$ cat config.mk
export PLATFORM = ihp-sg13g2
export DESIGN_NAME = display_scan_ctrl
export DESIGN_NICKNAME = d
export VERILOG_FILES = /design/src/rtl/display_scan_ctrl.sv
export SDC_FILE = /design/constraint.sdc
export NUM_CORES = 1
export LEC_CHECK = 0
export BUFFER_PORTS_ARGS = -buffer_cell sg13g2_buf_4
export CAP_MARGIN = 0
export CORE_ASPECT_RATIO = 1.4
export CORE_UTILIZATION = 29
export CTS_CLUSTER_SIZE = 6
export DETAILED_ROUTE_END_ITERATION = 8
export REMOVE_ABC_BUFFERS = 1
export SKIP_LAST_GASP = 1
export SYNTH_ARGS = -nofsm -noshare
export SYNTH_HDL_FRONTEND = slang
export SYNTH_SLANG_ARGS = --single-unit
$ cat constraint.sdc
create_clock -name clk -period 2.08 [get_ports clk]
set_input_delay 0.312 -clock clk [delete_from_list [all_inputs] [get_ports clk]]
set_output_delay 0.312 -clock clk [all_outputs]
set_load 0.01 [all_outputs]
$ cat src/rtl/display_scan_ctrl.sv
// display_scan_ctrl: time-multiplexed scanner for a common-anode 7-segment
// bank. Each digit slot ends with a blanking gap, lit time is gated by a
// global PWM brightness, and host-written shadow codes reach the displayed
// set only on a frame boundary so a frame never mixes old and new digits.
module display_scan_ctrl #(
    parameter int NUM_DIGITS       = 5,
    parameter int CYCLES_PER_DIGIT = 83333,
    parameter int BLANK_CYCLES     = 2500
) (
    input  logic                  clk,
    input  logic                  reset,
    input  logic                  wr_en,
    input  logic [2:0]            wr_addr,
    input  logic [4:0]            wr_data,
    input  logic                  commit_req,
    input  logic [3:0]            brightness,
    output logic                  commit_ack,
    output logic                  frame_start,
    output logic [2:0]            digit_sel,
    output logic [NUM_DIGITS-1:0] anode,
    output logic [6:0]            seg
);

    localparam int              CW         = (CYCLES_PER_DIGIT > 1) ? $clog2(CYCLES_PER_DIGIT) : 1;
    localparam logic [CW-1:0]   LAST_CNT   = CW'(CYCLES_PER_DIGIT - 1);
    // One extra bit so a slot with no blanking gap still compares correctly.
    localparam logic [CW:0]     ACTIVE_END = (CW+1)'(CYCLES_PER_DIGIT - BLANK_CYCLES);
    localparam logic [2:0]      LAST_DIG   = 3'(NUM_DIGITS - 1);
    localparam logic [4:0]      BLANK_CODE = 5'h10;
    localparam logic [6:0]      SEG_OFF    = 7'h7F;

    typedef enum logic {
        ACTIVE = 1'b0,
        BLANK  = 1'b1
    } state_t;

    state_t                state, state_next;
    logic [CW-1:0]         cnt, cnt_next;
    logic [2:0]            dig, dig_next;
    logic [3:0]            pwm_cnt, pwm_next;
    logic                  slot_wrap, frame_wrap;
    logic                  commit_pending;
    logic [4:0]            shadow [NUM_DIGITS];
    logic [4:0]            disp   [NUM_DIGITS];
    logic [4:0]            entry;
    logic                  lit;
    logic [NUM_DIGITS-1:0] anode_next;
    logic [6:0]            seg_next;

    // Active-low gfedcba pattern for a hex nibble.
    function automatic logic [6:0] hex_to_seg(input logic [3:0] v);
        case (v)
            4'h0: hex_to_seg = 7'b1000000;
            4'h1: hex_to_seg = 7'b1111001;
            4'h2: hex_to_seg = 7'b0100100;
            4'h3: hex_to_seg = 7'b0110000;
            4'h4: hex_to_seg = 7'b0011001;
            4'h5: hex_to_seg = 7'b0010010;
            4'h6: hex_to_seg = 7'b0000010;
            4'h7: hex_to_seg = 7'b1111000;
            4'h8: hex_to_seg = 7'b0000000;
            4'h9: hex_to_seg = 7'b0010000;
            4'hA: hex_to_seg = 7'b0001000;
            4'hB: hex_to_seg = 7'b0000011;
            4'hC: hex_to_seg = 7'b1000110;
            4'hD: hex_to_seg = 7'b0100001;
            4'hE: hex_to_seg = 7'b0000110;
            default: hex_to_seg = 7'b0001110;
        endcase
    endfunction

    // Next slot counter, digit index, ACTIVE/BLANK state and PWM phase.
    always_comb begin
        // NOTE: every signal written here gets a default first, so no path can leave one unassigned and infer a latch.
        slot_wrap  = (cnt == LAST_CNT);
        frame_wrap = slot_wrap && (dig == LAST_DIG);
        cnt_next   = slot_wrap ? '0 : cnt + CW'(1);
        dig_next   = dig;
        state_next = state;
        pwm_next   = pwm_cnt;
        if (slot_wrap) begin
            dig_next = frame_wrap ? 3'd0 : dig + 3'd1;
        end
        case (state)
            ACTIVE: begin
                pwm_next = pwm_cnt + 4'd1;
                if (!slot_wrap && ({1'b0, cnt_next} >= ACTIVE_END)) begin
                    state_next = BLANK;
                end
            end
            BLANK: begin
                if (slot_wrap) begin
                    state_next = ACTIVE;
                end
            end
            default: state_next = ACTIVE;
        endcase
        // Every slot starts a fresh PWM period.
        if (slot_wrap) begin
            pwm_next = 4'd0;
        end
    end

    // Pin values for the current scan position; registered on the next edge.
    always_comb begin
        entry      = BLANK_CODE;
        anode_next = '1;
        for (int i = 0; i < NUM_DIGITS; i++) begin
            if (dig == 3'(i)) begin
                entry = disp[i];
            end
        end
        lit      = (state == ACTIVE) && !entry[4] && (pwm_cnt <= brightness);
        seg_next = ((state == ACTIVE) && !entry[4]) ? hex_to_seg(entry[3:0]) : SEG_OFF;
        for (int i = 0; i < NUM_DIGITS; i++) begin
            if (dig == 3'(i)) begin
                anode_next[i] = ~lit;
            end
        end
    end

    // Scan position, FSM state and PWM phase registers.
    always_ff @(posedge clk or posedge reset) begin
        // NOTE: non-blocking assignments make every register sample pre-edge values, independent of statement order.
        if (reset) begin
            state   <= ACTIVE;
            cnt     <= '0;
            dig     <= 3'd0;
            pwm_cnt <= 4'd0;
        end else begin
            state   <= state_next;
            cnt     <= cnt_next;
            dig     <= dig_next;
            pwm_cnt <= pwm_next;
        end
    end

    // Registered pin drivers: one cycle behind the scan position.
    always_ff @(posedge clk or posedge reset) begin
        if (reset) begin
            digit_sel   <= 3'd0;
            anode       <= '1;
            seg         <= SEG_OFF;
            frame_start <= 1'b0;
        end else begin
            digit_sel   <= dig;
            anode       <= anode_next;
            seg         <= seg_next;
            frame_start <= frame_wrap;
        end
    end

    // Shadow writes and the frame-boundary copy into the displayed set.
    always_ff @(posedge clk or posedge reset) begin
        if (reset) begin
            commit_pending <= 1'b0;
            commit_ack     <= 1'b0;
            // NOTE: the digit arrays are small flop banks rather than RAM, so they take a reset value like any register.
            for (int i = 0; i < NUM_DIGITS; i++) begin
                shadow[i] <= BLANK_CODE;
                disp[i]   <= BLANK_CODE;
            end
        end else begin
            // Only a request already pending before the boundary is served;
            // one arriving in the boundary cycle waits for the next frame.
            commit_ack <= frame_wrap && commit_pending;
            if (frame_wrap) begin
                commit_pending <= commit_req;
            end else begin
                commit_pending <= commit_pending | commit_req;
            end
            for (int i = 0; i < NUM_DIGITS; i++) begin
                if (frame_wrap && commit_pending) begin
                    disp[i] <= shadow[i];
                end
                // Out-of-range addresses match no entry and are dropped.
                if (wr_en && (wr_addr == 3'(i))) begin
                    shadow[i] <= wr_data;
                end
            end
        end
    end

endmodule

# Yosys cells after proc, flatten, opt, wreduce, memory -nomap -nowiden
# Memories as Yosys holds them, arrays and structs flattened.
# Cells that the tools add are included.
# Widths: inputs -> output; s select.
dict set report word_totals {
  memories 1
  ff_bits 93
  output_inout_bits 17
  elab_cells 72
  input_bits 16
  mem_bits_ro 112
}
dict set report op_classes {
  bitwise 3
  n_mux 19
  eq_ne 10
  order_cmp 2
  n_addsub 3
  n_reduce_logical 14
}
# name words word_bits read_ports rd_ports_with_merged_regs write_ports line
set memory_table {}
lappend memory_table {{(no name shown)} 16 7 1 0 0 52} ;# case (v)
# op count
set op_table {}
lappend op_table {{$mux 5} 5}
lappend op_table {{$add 17x1->17 const B} 1}
lappend op_table {{$eq 17x17->1 const B} 1}
lappend op_table {{$ge 17x17->1 const B} 1}
lappend op_table {{$mux 17} 1}
lappend op_table {{$eq 3x2->1 const B} 4}
lappend op_table {{$logic_and 1x1->1} 10}
lappend op_table {{$mux 1} 8}
lappend op_table {{$mux 4} 2}
lappend op_table {{$mux 7} 1}
lappend op_table {{$eq 3x1->1 const B} 2}
lappend op_table {{$eq 3x3->1 const B} 2}
lappend op_table {{$logic_not 3->1} 2}
lappend op_table {{$add 4x1->4 const B} 1}
lappend op_table {{$le 4x4->1} 1}
lappend op_table {{$add 3x1->3 const B} 1}
lappend op_table {{$mux 3} 1}
lappend op_table {{$logic_not 1->1} 2}
lappend op_table {{$ne 2x1->1 const B} 1}
lappend op_table {{$not 1->1} 2}
lappend op_table {{$pmux 1 s2} 1}
lappend op_table {{$or 1x1->1} 1}

# Logic depth before layout (Yosys ltp)
# Gate-level depths: netlist of run 1.
dict set report depth {
  ltp_word 11
  mapped_depth 9
  depth_no_buf 6
}

# Least setup slack after synthesis of run 1
# No wires, ideal clock.
dict set report synth_timing {
  kind {register to register}
  start {reg cnt[7]}
  end {reg disp[20] (netlist bit)}
  path_slack_ps 784
  required_time_ps 1958
  path_buffers 3
  t_arrival_ps 1174
  path_stages_with_launch 9
  synth_period_minus_slack_ps 1296
  setup_ps 122
  cell_sequence {dfrbpq_1 -> nand3_1 -> nor4_2 -> and4_1 -> buf_8 -> and3_1 -> buf_8 -> buf_16 -> mux2_1}
}
dict set report synth_via {
  elab_chain_len 3
}
# item line
set synth_rtl {}
lappend synth_rtl {{from (decl)} 38} ;# logic [CW-1:0] cnt, cnt_next;
lappend synth_rtl {{from (signal assigned)} 132} ;# cnt <= cnt_next;
lappend synth_rtl {{$eq 17x17->1} 75} ;# slot_wrap = (cnt == LAST_CNT);
lappend synth_rtl {{$logic_and 1x1->1} 76} ;# frame_wrap = slot_wrap && (dig == LAST_DIG);
lappend synth_rtl {{$logic_and 1x1->1} 173} ;# if (frame_wrap && commit_pending) begin
lappend synth_rtl {{to (signal, indexed assignment)} 174} ;# disp[i] <= shadow[i];
lappend synth_rtl {{to (decl)} 44} ;# logic [4:0] disp [NUM_DIGITS];
# No other way between the ends.
# A chain may end at the register's enable or synchronous reset.

# Final worst setup path of run 1
dict set report layout_timing {
  start {reg cnt[7]}
  end {reg disp[9] (netlist bit)}
}
# The elaborated chain is that of the path after synthesis.

==> results of run 1 <==
## layer usage
metal	part of all wire (%)	track usage [%]	vias to the layer above
Metal1	-	-	1434
Metal4	1.3	0	2
Metal2	53	9.90	1150
Metal3	46	6.07	42
Metal5	0	0	-
## sequential cells by signal, summed over array words and instances (netlist names)
signal and flops:
cnt 17, anode 5, pwm_cnt 4, shadow 25
digit_sel 3, frame_start 1, state 1, disp 25
seg 7, commit_pending 1, dig 3, commit_ack 1
## final cells by class
| cell class | count | area, um2 |
|---|---|---|
| Clock inverter | 3 | 16.3 |
| Sequential cell | 93 | 4560 |
| Inverter | 30 | 163 |
| Fill cell | 1626 | 17100 |
| Multi-Input combinational cell | 222 | 2720 |
| Timing Repair Buffer | 60 | 677 |
| Clock buffer | 17 | 749 |
## placed cells by master, fill, tap and decap left out, types with 7 or more instances in the layout
cell      synthesis  layout
o21ai_1          12      12
buf_4             0      32
buf_1             6      23
nand2_1          20      20
nand3_1          11      11
inv_1            30      33
xor2_1            8       8
buf_16            2      16
nor4_1            8       8
a221oi_1          7       7
nor2_1           29      29
and2_1            9       9
mux2_1           54      54
xnor2_1          14      14
nor2b_1          10      10
dfrbpq_1         93      93
a21oi_1           7       7
## worst max-delay path, cell delays in order, from the launching register on
cell and delay (ns):
dfrbpq_1 0.23, nand3_1 0.17, nor4_2 0.12, and4_1 0.28, and3_1 0.28, buf_1 0.25, mux2_1 0.21
## power groups by stage
| stage | Sequential, mW | Combinational [mW] | Clock, mW |
|---|---|---|---|
| floorplan | 2.58 | 0.0755 | 0 |
| global route | 2.58 | 0.123 | 1.75 |
| global placement | 2.59 | 0.110 | 0 |
| detailed placement | 2.59 | 0.112 | 0 |
| finish | 2.57 | 0.111 | 1.65 |
| CTS | 2.57 | 0.113 | 1.68 |
## cells by family after synthesis
| logic type | share of synthesized area, % |
|---|---|
| AOI/OAI and AO/OA | 4.91 |
| xor gates and xnor gates | 4.14 |
| DFF | 59.1 |
| muxes | 13.2 |
| and+or+nand+nor | 13.0 |
| buffers and inverters | 5.74 |
## worst min-delay path by stage
stage	to	slack (ns)	cells past startpoint	startpoint
2_1_floorplan	shadow[24]	0.26	2	shadow[24]
3_3_place_gp	digit_sel[2]	0.26	0	dig[2]
3_5_place_dp	digit_sel[2]	0.27	0	dig[2]
4_1_cts	shadow[14]	0.15	2	wr_data[4]
5_1_grt	shadow[14]	0.15	2	wr_data[4]
6_report	shadow[14]	0.18	2	wr_data[4]
## through the flow
| stage | power, mW | setup TNS (ns) |
|---|---|---|
| final | 4.33 | 0 |
| after global placement | 2.70 | 0 |
| after global routing | 4.45 | 0 |
| after detailed placement | 2.70 | 0 |
| after floorplan | 2.66 | -4.16 |
| after CTS | 4.37 | 0 |
==> key figures, run 1 <==
Place
  • Hpwl dp: 8070 um
  • Final Wtd Congestion: 0.489
  • Placement Setup Slack: 0.431 ns
  • Buffers on Ports: 32
  • DP Area: 8110 um2
  • Placed cell count: 405

Critical path
  • Critical Path AT: 1.83 ns
  • Worst EP required: 2.25 ns
  • Reg2reg start: cnt[7]
  • Critical path class: register to register
  • Reg-to-reg endpoint: disp[9]
  • CP max FO: 8
  • FF-to-FF setup slack: 0.42 ns
  • Critical Path Start: cnt[7]
  • Crit end category: register
  • Reg2Reg Depth: 6
  • Setup crit start kind: register
  • End point of the critical path: disp[9]

Outcome
  • Outcome: finished with violations
  • Failing checks: max-fanout violations

Drt
  • Detailed router's first-iteration violation count: 113
  • Wire length on Metal3: 4760 um
  • Metal4 wire length: 140 um
  • Post-route ant nets: 0
  • Routed WL per cell: 24.5 um
  • Via count: 2,628
  • WL Metal2: 5520 um
  • Final wirelength: 10,400 um
  • First-pass iteration count of the detailed router: 4
  • Number of remaining DRC errors: 0
  • Vias per cell: 6.18

Finish
  • ANT cells: 0
  • Final Non-Filler Cells: 425
  • Final Core Density: 34.2%
  • Cell area after layout: 8880 um2
  • Synth-to-Final Area Change: 15.1%
  • Fin nets: 440
  • Share of layout cells above drive strength 1: 13.9%

STA
  • Final Hold Viols: 0
  • Achievable Freq: 601 MHz
  • Max-fanout violation count: 1
  • Slew HR: 84.5%
  • Final setup fails: 0
  • Worst hold slack: 0.176 ns
  • RSZ-0062 raised after global routing: false
  • Measured slew at the worst slew-check pin: 0.387 ns
  • Min Tclk post-route: 1.66 ns
  • Final worst slack: 0.415 ns
  • Final period util: 80.0%
  • Max Slew Vio Count: 0
  • Setup Skew: 0.0168 ns

Synth
  • Top-area cell type share of the netlist area: 59.1%
  • Syn Inst Count: 361
  • Most used DFF post-synth: dfrbpq_1
  • Count leader, synth: dfrbpq_1
  • FF+latch count, synth: 93
  • Cell Area, Synth: 7710 um2
  • Post-synthesis sequential area ratio: 59.1%
  • YS warnings: 1
  • Synth area leader: dfrbpq_1
  • Syn Area/Cell: 21.4 um2
  • Post-synth cell types: 33
  • Ranking of synthesized cells by area: dfrbpq_1 59%, mux2_1 13%, nor2_1 2.7%
  • Synth cell count leaders: 93 x dfrbpq_1, 54 x mux2_1, 30 x inv_1

Floorplanning
  • Row cnt: 50
  • # IOs: 33
  • Die Y: 228 um
  • Core Area: 25,900 um2
  • Die footprint: 39,400 um2
  • Starting Density: 29.7%
  • Tap Count: 0
  • Die X: 173 um

Hold path
  • HP Class: input pin to register

Global routing
  • Vias in the first global route: 2,755
  • Largest net degree at the start of global routing: 17
  • Initial antenna violation count: 0
  • Gr usage total: 3.87%
  • First-pass GRT wire length: 17,300 um
  • Grt ovf: 0

Power and ir drop
  • Sw Ratio: 13.4%
  • Power Density: 488 nW/um2
  • P_int: 3.75 mW
  • Static Leak: 1120 nW
  • Sw Pwr: 0.579 mW
  • Max rail drop VDD: 11,000 uV
  • Clock network power share: 38.2%
  • Comb power frac: 2.6%
  • Power share of the sequential group: 59.3%

CTS
  • Post-cts repair resize count: 0
  • Postcts setup bufs: 0
  • Clock Latency Late Sink: 0.30 ns
  • Clock sinks: 93
  • CTS Buf Count: 17
  • CTS tree: built
  • CTS H-tree depth: 4
  • Longest Clk Path Bufs: 2
  • Post-CTS Hold Fix Bufs: 0
  • CTS root buffer: buf_8
  • Reg clk slew, reported paths: 0.03 ns

Run
  • Max Cap Viol: 0
Power figures use the tool's default switching activity.
==> run 2, diff against run 1 <==
- ABC_AREA: default -> 1
- clock period: 2.08 -> 1.4 ns (I/O delays scaled with it)
==> run 2 against run 1 <==
  * The flow still finishes with violations (max-fanout violations)
  * Critical path type unchanged
  * Final cell count increased by 27%
  * Critical endpoint is now state
  * Largest power group unchanged
  * Largest cell class unchanged
  * Total power increased by 48%
  * First-iteration DRC count increased by 52%
  * Synthesized area decreased by 3.6%
==> key figures, run 2 <==
Outcome
  • Outcome: finished with violations
  • Failing checks: max-fanout violations

Global routing
  • Grt ovf: 0
  • Vias in the first global route: 3,095
  • Initial antenna violation count: 0
  • Gr usage total: 4.43%
  • First-pass GRT wire length: 19,100 um
  • Largest net degree at the start of global routing: 17

Synth
  • Post-synth cell types: 24
  • Top-area cell type share of the netlist area: 61.2%
  • Ranking of synthesized cells by area: dfrbpq_1 61%, nand2_1 6.8%, mux2_1 6.1%
  • Most used DFF post-synth: dfrbpq_1
  • Cell Area, Synth: 7440 um2
  • Post-synthesis sequential area ratio: 61.2%
  • Syn Area/Cell: 17.7 um2
  • Synth area leader: dfrbpq_1
  • Synth cell count leaders: 93 x dfrbpq_1, 70 x nand2_1, 61 x inv_1
  • FF+latch count, synth: 93
  • Syn Inst Count: 420
  • YS warnings: 1
  • Count leader, synth: dfrbpq_1

Drt
  • Wire length on Metal3: 4940 um
  • Number of remaining DRC errors: 0
  • First-pass iteration count of the detailed router: 4
  • Routed WL per cell: 22.8 um
  • Vias per cell: 5.90
  • WL Metal2: 6840 um
  • Via count: 3,181
  • Final wirelength: 12,300 um
  • Metal4 wire length: 495 um
  • Post-route ant nets: 0
  • Detailed router's first-iteration violation count: 172

STA
  • Slew HR: 89.8%
  • Final setup fails: 0
  • Final period util: 97.1%
  • Final Hold Viols: 0
  • Max-fanout violation count: 1
  • Achievable Freq: 735 MHz
  • Setup Skew: 0.0149 ns
  • Measured slew at the worst slew-check pin: 0.255 ns
  • Max Slew Vio Count: 0
  • Setup TNS: 0 ns
  • Min Tclk post-route: 1.36 ns
  • RSZ-0062 raised after global routing: true

Critical path
  • Reg2reg start: cnt[2]
  • Critical path class: register to register
  • Critical Path Start: cnt[2]
  • Setup crit start kind: register
  • Crit end category: register
  • Reg-to-reg endpoint: state
  • Critical Path AT: 1.54 ns
  • Reg2Reg Depth: 11
  • CP max FO: 4
  • FF-to-FF setup slack: 0.04 ns
  • Worst EP required: 1.58 ns

Hold path
  • Hold_sp: wr_data[4]
  • Worst Hold End: shadow[9]
  • Hold Path Depth: 2
  • HP Class: input pin to register

Finish
  • Multi-input gate area: 2560 um2
  • FF/Latch Area: 4560 um2
  • Synth-to-Final Area Change: 25.2%
  • Biggest regs: disp x25, shadow x25, cnt x17
  • ANT cells: 0
  • Fin nets: 554
  • Most frequent cells in the layout: 89 x dfrbpq_1, 67 x nand2_1, 63 x inv_1
  • Most common cell after layout, fill and taps aside: dfrbpq_1
  • Filler cells: 1,542
  • Share of layout cells above drive strength 1: 17.1%

Floorplanning
  • Tap Count: 0
  • Die footprint: 38,200 um2
  • Die X: 170 um
  • Die Y: 225 um
  • Core Area: 25,000 um2
  • # IOs: 33
  • Row cnt: 49
  • Starting Density: 29.8%

CTS
  • CTS root buffer: buf_8
  • Post-CTS Hold Fix Bufs: 0
  • Reg clk slew, reported paths: 0.03 ns
  • Longest Clk Path Bufs: 2
  • Clock Latency Late Sink: 0.30 ns
  • Clock sinks: 93
  • CTS tree: built
  • CTS Buf Count: 17
  • CTS H-tree depth: 4

Place
  • Final Wtd Congestion: 0.469
  • Hpwl dp: 9490 um
  • Buffers on Ports: 32

Power and ir drop
  • Comb power frac: 2.6%
  • Power share of the sequential group: 59.1%
  • Power Density: 689 nW/um2
  • Clock network power share: 38.4%
  • P_int: 5.53 mW
  • Static Leak: 1040 nW
  • Sw Ratio: 13.8%
  • Max rail drop VDD: 7220 uV
  • Sw Pwr: 0.886 mW
  • Final Power: 6.42 mW

Run
  • Max Cap Viol: 0
==> run 2: cell count changes after synthesis, moves of 10 or more <==
| cell | before | now |
|---|---|---|
| nor3_1 | 2 | 13 |
| mux2_1 | 54 | 25 |
| nand2_1 | 20 | 70 |
| nor2_1 | 29 | 39 |
| inv_1 | 30 | 61 |
| o21ai_1 | 12 | 39 |
==> run 2: layer usage <==
| layer | track usage, % | share of wire, % |
|---|---|---|
| Metal2 | 11.6 | 56 |
| Metal3 | 6.54 | 40 |
| Metal4 | 0.0925 | 4.0 |
| Metal5 | 0 | 0 |
==> run 2: repair_timing <==
action | 4_1_cts | 5_1_grt
setup endpoints to repair | 1 | 29
gates resized for setup | 3 | 18
pin swaps | 1 | 6
setup buffers | 3 | 14
==> run 2: area by class of cell <==
type / instances / share of cell area, %
clock buffers: 17 / 8.04
clock inverters: 3 / 0.175
inverters: 62 / 3.70
multi-input cells: 260 / 27.5
flip-flops and latches: 93 / 49.0
repair buffers: 104 / 11.6
==> run 2: critical path, cell delays in order (launching register included) <==
cell and delay [ns]:
dfrbpq_2 0.21, inv_4 0.03, nor3_2 0.10, nand4_1 0.17
nor3_2 0.12, nand4_1 0.16, nor3_2 0.15, nand2_2 0.08
nand2_2 0.03, nor2b_2 0.10, nand2_2 0.05, nand2_2 0.03
==> run 2: stage by stage <==
stage               cell area [um2]  cells  setup WS (ns)  utilization (%)  hold slack, ns
floorplan                      7400    415         -0.623                -           0.230
global placement               8340    502        -0.0496             33.4           0.241
detailed placement             8340    502        -0.0502             33.4           0.253
CTS                            9150    525        0.00170             36.6          0.0755
global route                   9320    539        -0.0957             37.3          0.0494
finish                         9320    539         0.0400             37.3          0.0878
==> run 2: cell families after synthesis <==
family	Yosys count	synth area share [%]
AOI/OAI and AO/OA	62	7.83
xor gates and xnor gates	8	1.56
buffers and inverters	67	5.05
DFF	93	61.2
muxes	25	6.10
and+or+nand+nor	165	18.2
==> run 2: power groups by stage <==
stage	Sequential (mW)	Combinational (mW)	Clock (mW)
after floorplan	3.82	0.0941	0
after global placement	3.82	0.160	0
after detailed placement	3.82	0.167	0
after CTS	3.79	0.168	2.51
after global routing	3.80	0.187	2.60
final	3.79	0.164	2.46
==> run 2: worst max-delay path by stage <==
stage / to / slack, ns / cells past startpoint
after global placement: state / -0.05 / 14
after global routing: state / -0.1 / 11
after detailed placement: state / -0.05 / 14
after floorplan: anode[0] / -0.62 / 1
final: state / 0.04 / 11
after CTS: state / 0.002 / 11
==> run 3, diff against run 2 <==
- CELL_PAD_IN_SITES_DETAIL_PLACEMENT: default -> 1
- CELL_PAD_IN_SITES_GLOBAL_PLACEMENT: default -> 1
- PLACE_DENSITY_LB_ADDON: default -> 0.1
- RECOVER_POWER: default -> 50
==> run 3 against run 2 <==
  * The run still ends with max-fanout violations unresolved
  * Clock power increased by 2%
  * Clock skew decreased by 0.0092 ns
  * Final cell count increased by 1.5%
  * Cell area increased by 0.84%
  * Combinational power decreased by 3%
  * Utilization increased by 0.31 points
  * Clock-buffer cell count unchanged
  * Routed wire length increased by 14%
  * Highest routed layer unchanged
==> key figures, run 3 (synthesis results as in run 2) <==
Outcome
  • Outcome: finished with violations
  • Failing checks: max-fanout violations

Place
  • Placement Setup Slack: -0.0609 ns
  • Buffers on Ports: 32
  • Hpwl dp: 10,900 um
  • DP Area: 8500 um2
  • Final Wtd Congestion: 0.467
  • Placed cell count: 518

Global routing
  • Grt ovf: 0
  • Gr usage total: 5.18%
  • Initial antenna violation count: 0
  • Largest net degree at the start of global routing: 17
  • Vias in the first global route: 3,475
  • First-pass GRT wire length: 22,200 um

Power and ir drop
  • Static Leak: 987 nW
  • Max rail drop VDD: 22,500 uV
  • Final Power: 6.47 mW
  • Power Density: 689 nW/um2

Critical path
  • Critical Path AT: 1.58 ns
  • FF-to-FF setup slack: 0.005 ns
  • CP Buf/Inv Count: 0
  • CP peak stage delay: 0.21 ns
  • Crit end category: register
  • Reg-to-reg endpoint: state
  • Setup crit start kind: register
  • Critical path class: register to register
  • Critical Path Start: cnt[0]
  • CP Cell Sequence: nand2_2 -> nor3_2 -> nand4_1 -> nor3_2 -> nand4_1 -> nor3_2 -> nand2_2 -> nand2_2 -> nor2b_2 -> nand2_2 -> nand2_2
  • CP max-delay cell: dfrbpq_2
  • CP max FO: 4
  • Reg2Reg Depth: 11
  • CP most frequent cell: nand2_2
  • Worst path top cell family by delay: simple AND/OR/NAND/NOR gates
  • Reg2reg start: cnt[0]
  • Worst EP required: 1.58 ns

Drt
  • Metal4 wire length: 114 um
  • Highest layer used for signal routing: Metal4
  • First-pass iteration count of the detailed router: 4
  • Via count: 3,138
  • Post-route ant nets: 0
  • Number of remaining DRC errors: 0
  • WL Metal2: 8090 um
  • Routed WL per cell: 25.7 um
  • Final wirelength: 14,000 um
  • Detailed router's first-iteration violation count: 98
  • Wire length on Metal3: 5830 um
  • Vias per cell: 5.74

Run
  • Max Cap Viol: 0

Finish
  • Most frequent cells in the layout: 89 x dfrbpq_1, 69 x nand2_1, 63 x buf_1
  • Cell area after layout: 9390 um2
  • Share of layout cells above drive strength 1: 17.4%
  • Filler cells: 1,727
  • Final Core Density: 37.6%
  • ANT cells: 0
  • Most common cell after layout, fill and taps aside: dfrbpq_1
  • Multi-input gate area: 2560 um2
  • Fin nets: 562
  • Biggest regs: disp x25, shadow x25, cnt x17
  • Synth-to-Final Area Change: 26.3%
  • Final Non-Filler Cells: 547
  • FF/Latch Area: 4560 um2

Floorplanning
  • Die Y: 225 um
  • # IOs: 33
  • Die X: 170 um
  • Starting Density: 29.8%
  • Core Area: 25,000 um2
  • Die footprint: 38,200 um2
  • Tap Count: 0
  • Row cnt: 49

CTS
  • CTS Buf Count: 17
  • Post-CTS Hold Fix Bufs: 0
  • Longest Clk Path Bufs: 2
  • CTS root buffer: buf_8
  • Reg clk slew, reported paths: 0.03 ns
  • Clock Latency Late Sink: 0.30 ns
  • CTS H-tree depth: 4
  • CTS tree: built
  • Clock sinks: 93

STA
  • Final Hold Viols: 0
  • Max Slew Vio Count: 0
  • Slew HR: 86.1%
  • Final setup fails: 0
  • RSZ-0062 raised after global routing: true
  • Final worst slack: 0.00493 ns
  • Final period util: 99.6%
  • Achievable Freq: 717 MHz
  • Min Tclk post-route: 1.40 ns
  • Max-fanout violation count: 1
  • Measured slew at the worst slew-check pin: 0.348 ns
  • Setup Skew: 0.00573 ns

Hold path
  • Hold_sp: wr_data[4]
  • Worst Hold End: shadow[9]
  • HP Class: input pin to register
  • Hold Path Depth: 2
==> run 3: changes by cell type in the layout (fill, tap and decap cells not counted), sizes merged <==
cell,before,now
dlygate4sd2,0,2
buf,121,127
==> run 3: worst max-delay path by stage <==
stage          endpoint  slack (ns)  depth (start not counted)
2_1_floorplan  anode[0]       -0.62                          1
3_3_place_gp      state       -0.05                         12
3_5_place_dp      state       -0.06                         13
4_1_cts           state       -0.04                         11
5_1_grt           state       -0.12                         11
6_report          state       0.005                         11
==> run 3: cell type report <==
type                            count  area share (%)
Sequential cell                    93            48.6
Multi-Input combinational cell    260            27.2
Timing Repair Buffer              112            12.3
Clock buffer                       17            7.98
Inverter                           62            3.73
Clock inverter                      3           0.174
==> run 3: routing by layer <==
layer | global-route usage, % | up-vias
Metal1 | - | 1705
Metal3 | 7.89 | 8
Metal2 | 13.3 | 1425
Metal5 | 0 | -
Metal4 | 0 | 0
==> run 3: what timing repair did <==
action,in CTS,in global routing
pin swaps,2,5
endpoints found under the setup margin,1,42
setup buffers,4,7
resized for setup,3,23
gates cloned,0,0
hold endpoints to repair,0,0
==> run 3: per-stage QoR <==
step,TNS (ns),hold WS [ns]
CTS,-0.0423,0.0748
detailed placement,-0.0609,0.270
global placement,-0.0465,0.270
finish,0,0.0909
floorplan,-62.13,0.230
global route,-0.493,0.0806
==> run 3: where the power goes <==
part           total, mW  switching [mW]  internal [mW]
Clock               2.52           0.803           1.72
Sequential          3.79          0.0466           3.75
Combinational      0.159          0.0939         0.0651
Total               6.47           0.943           5.53
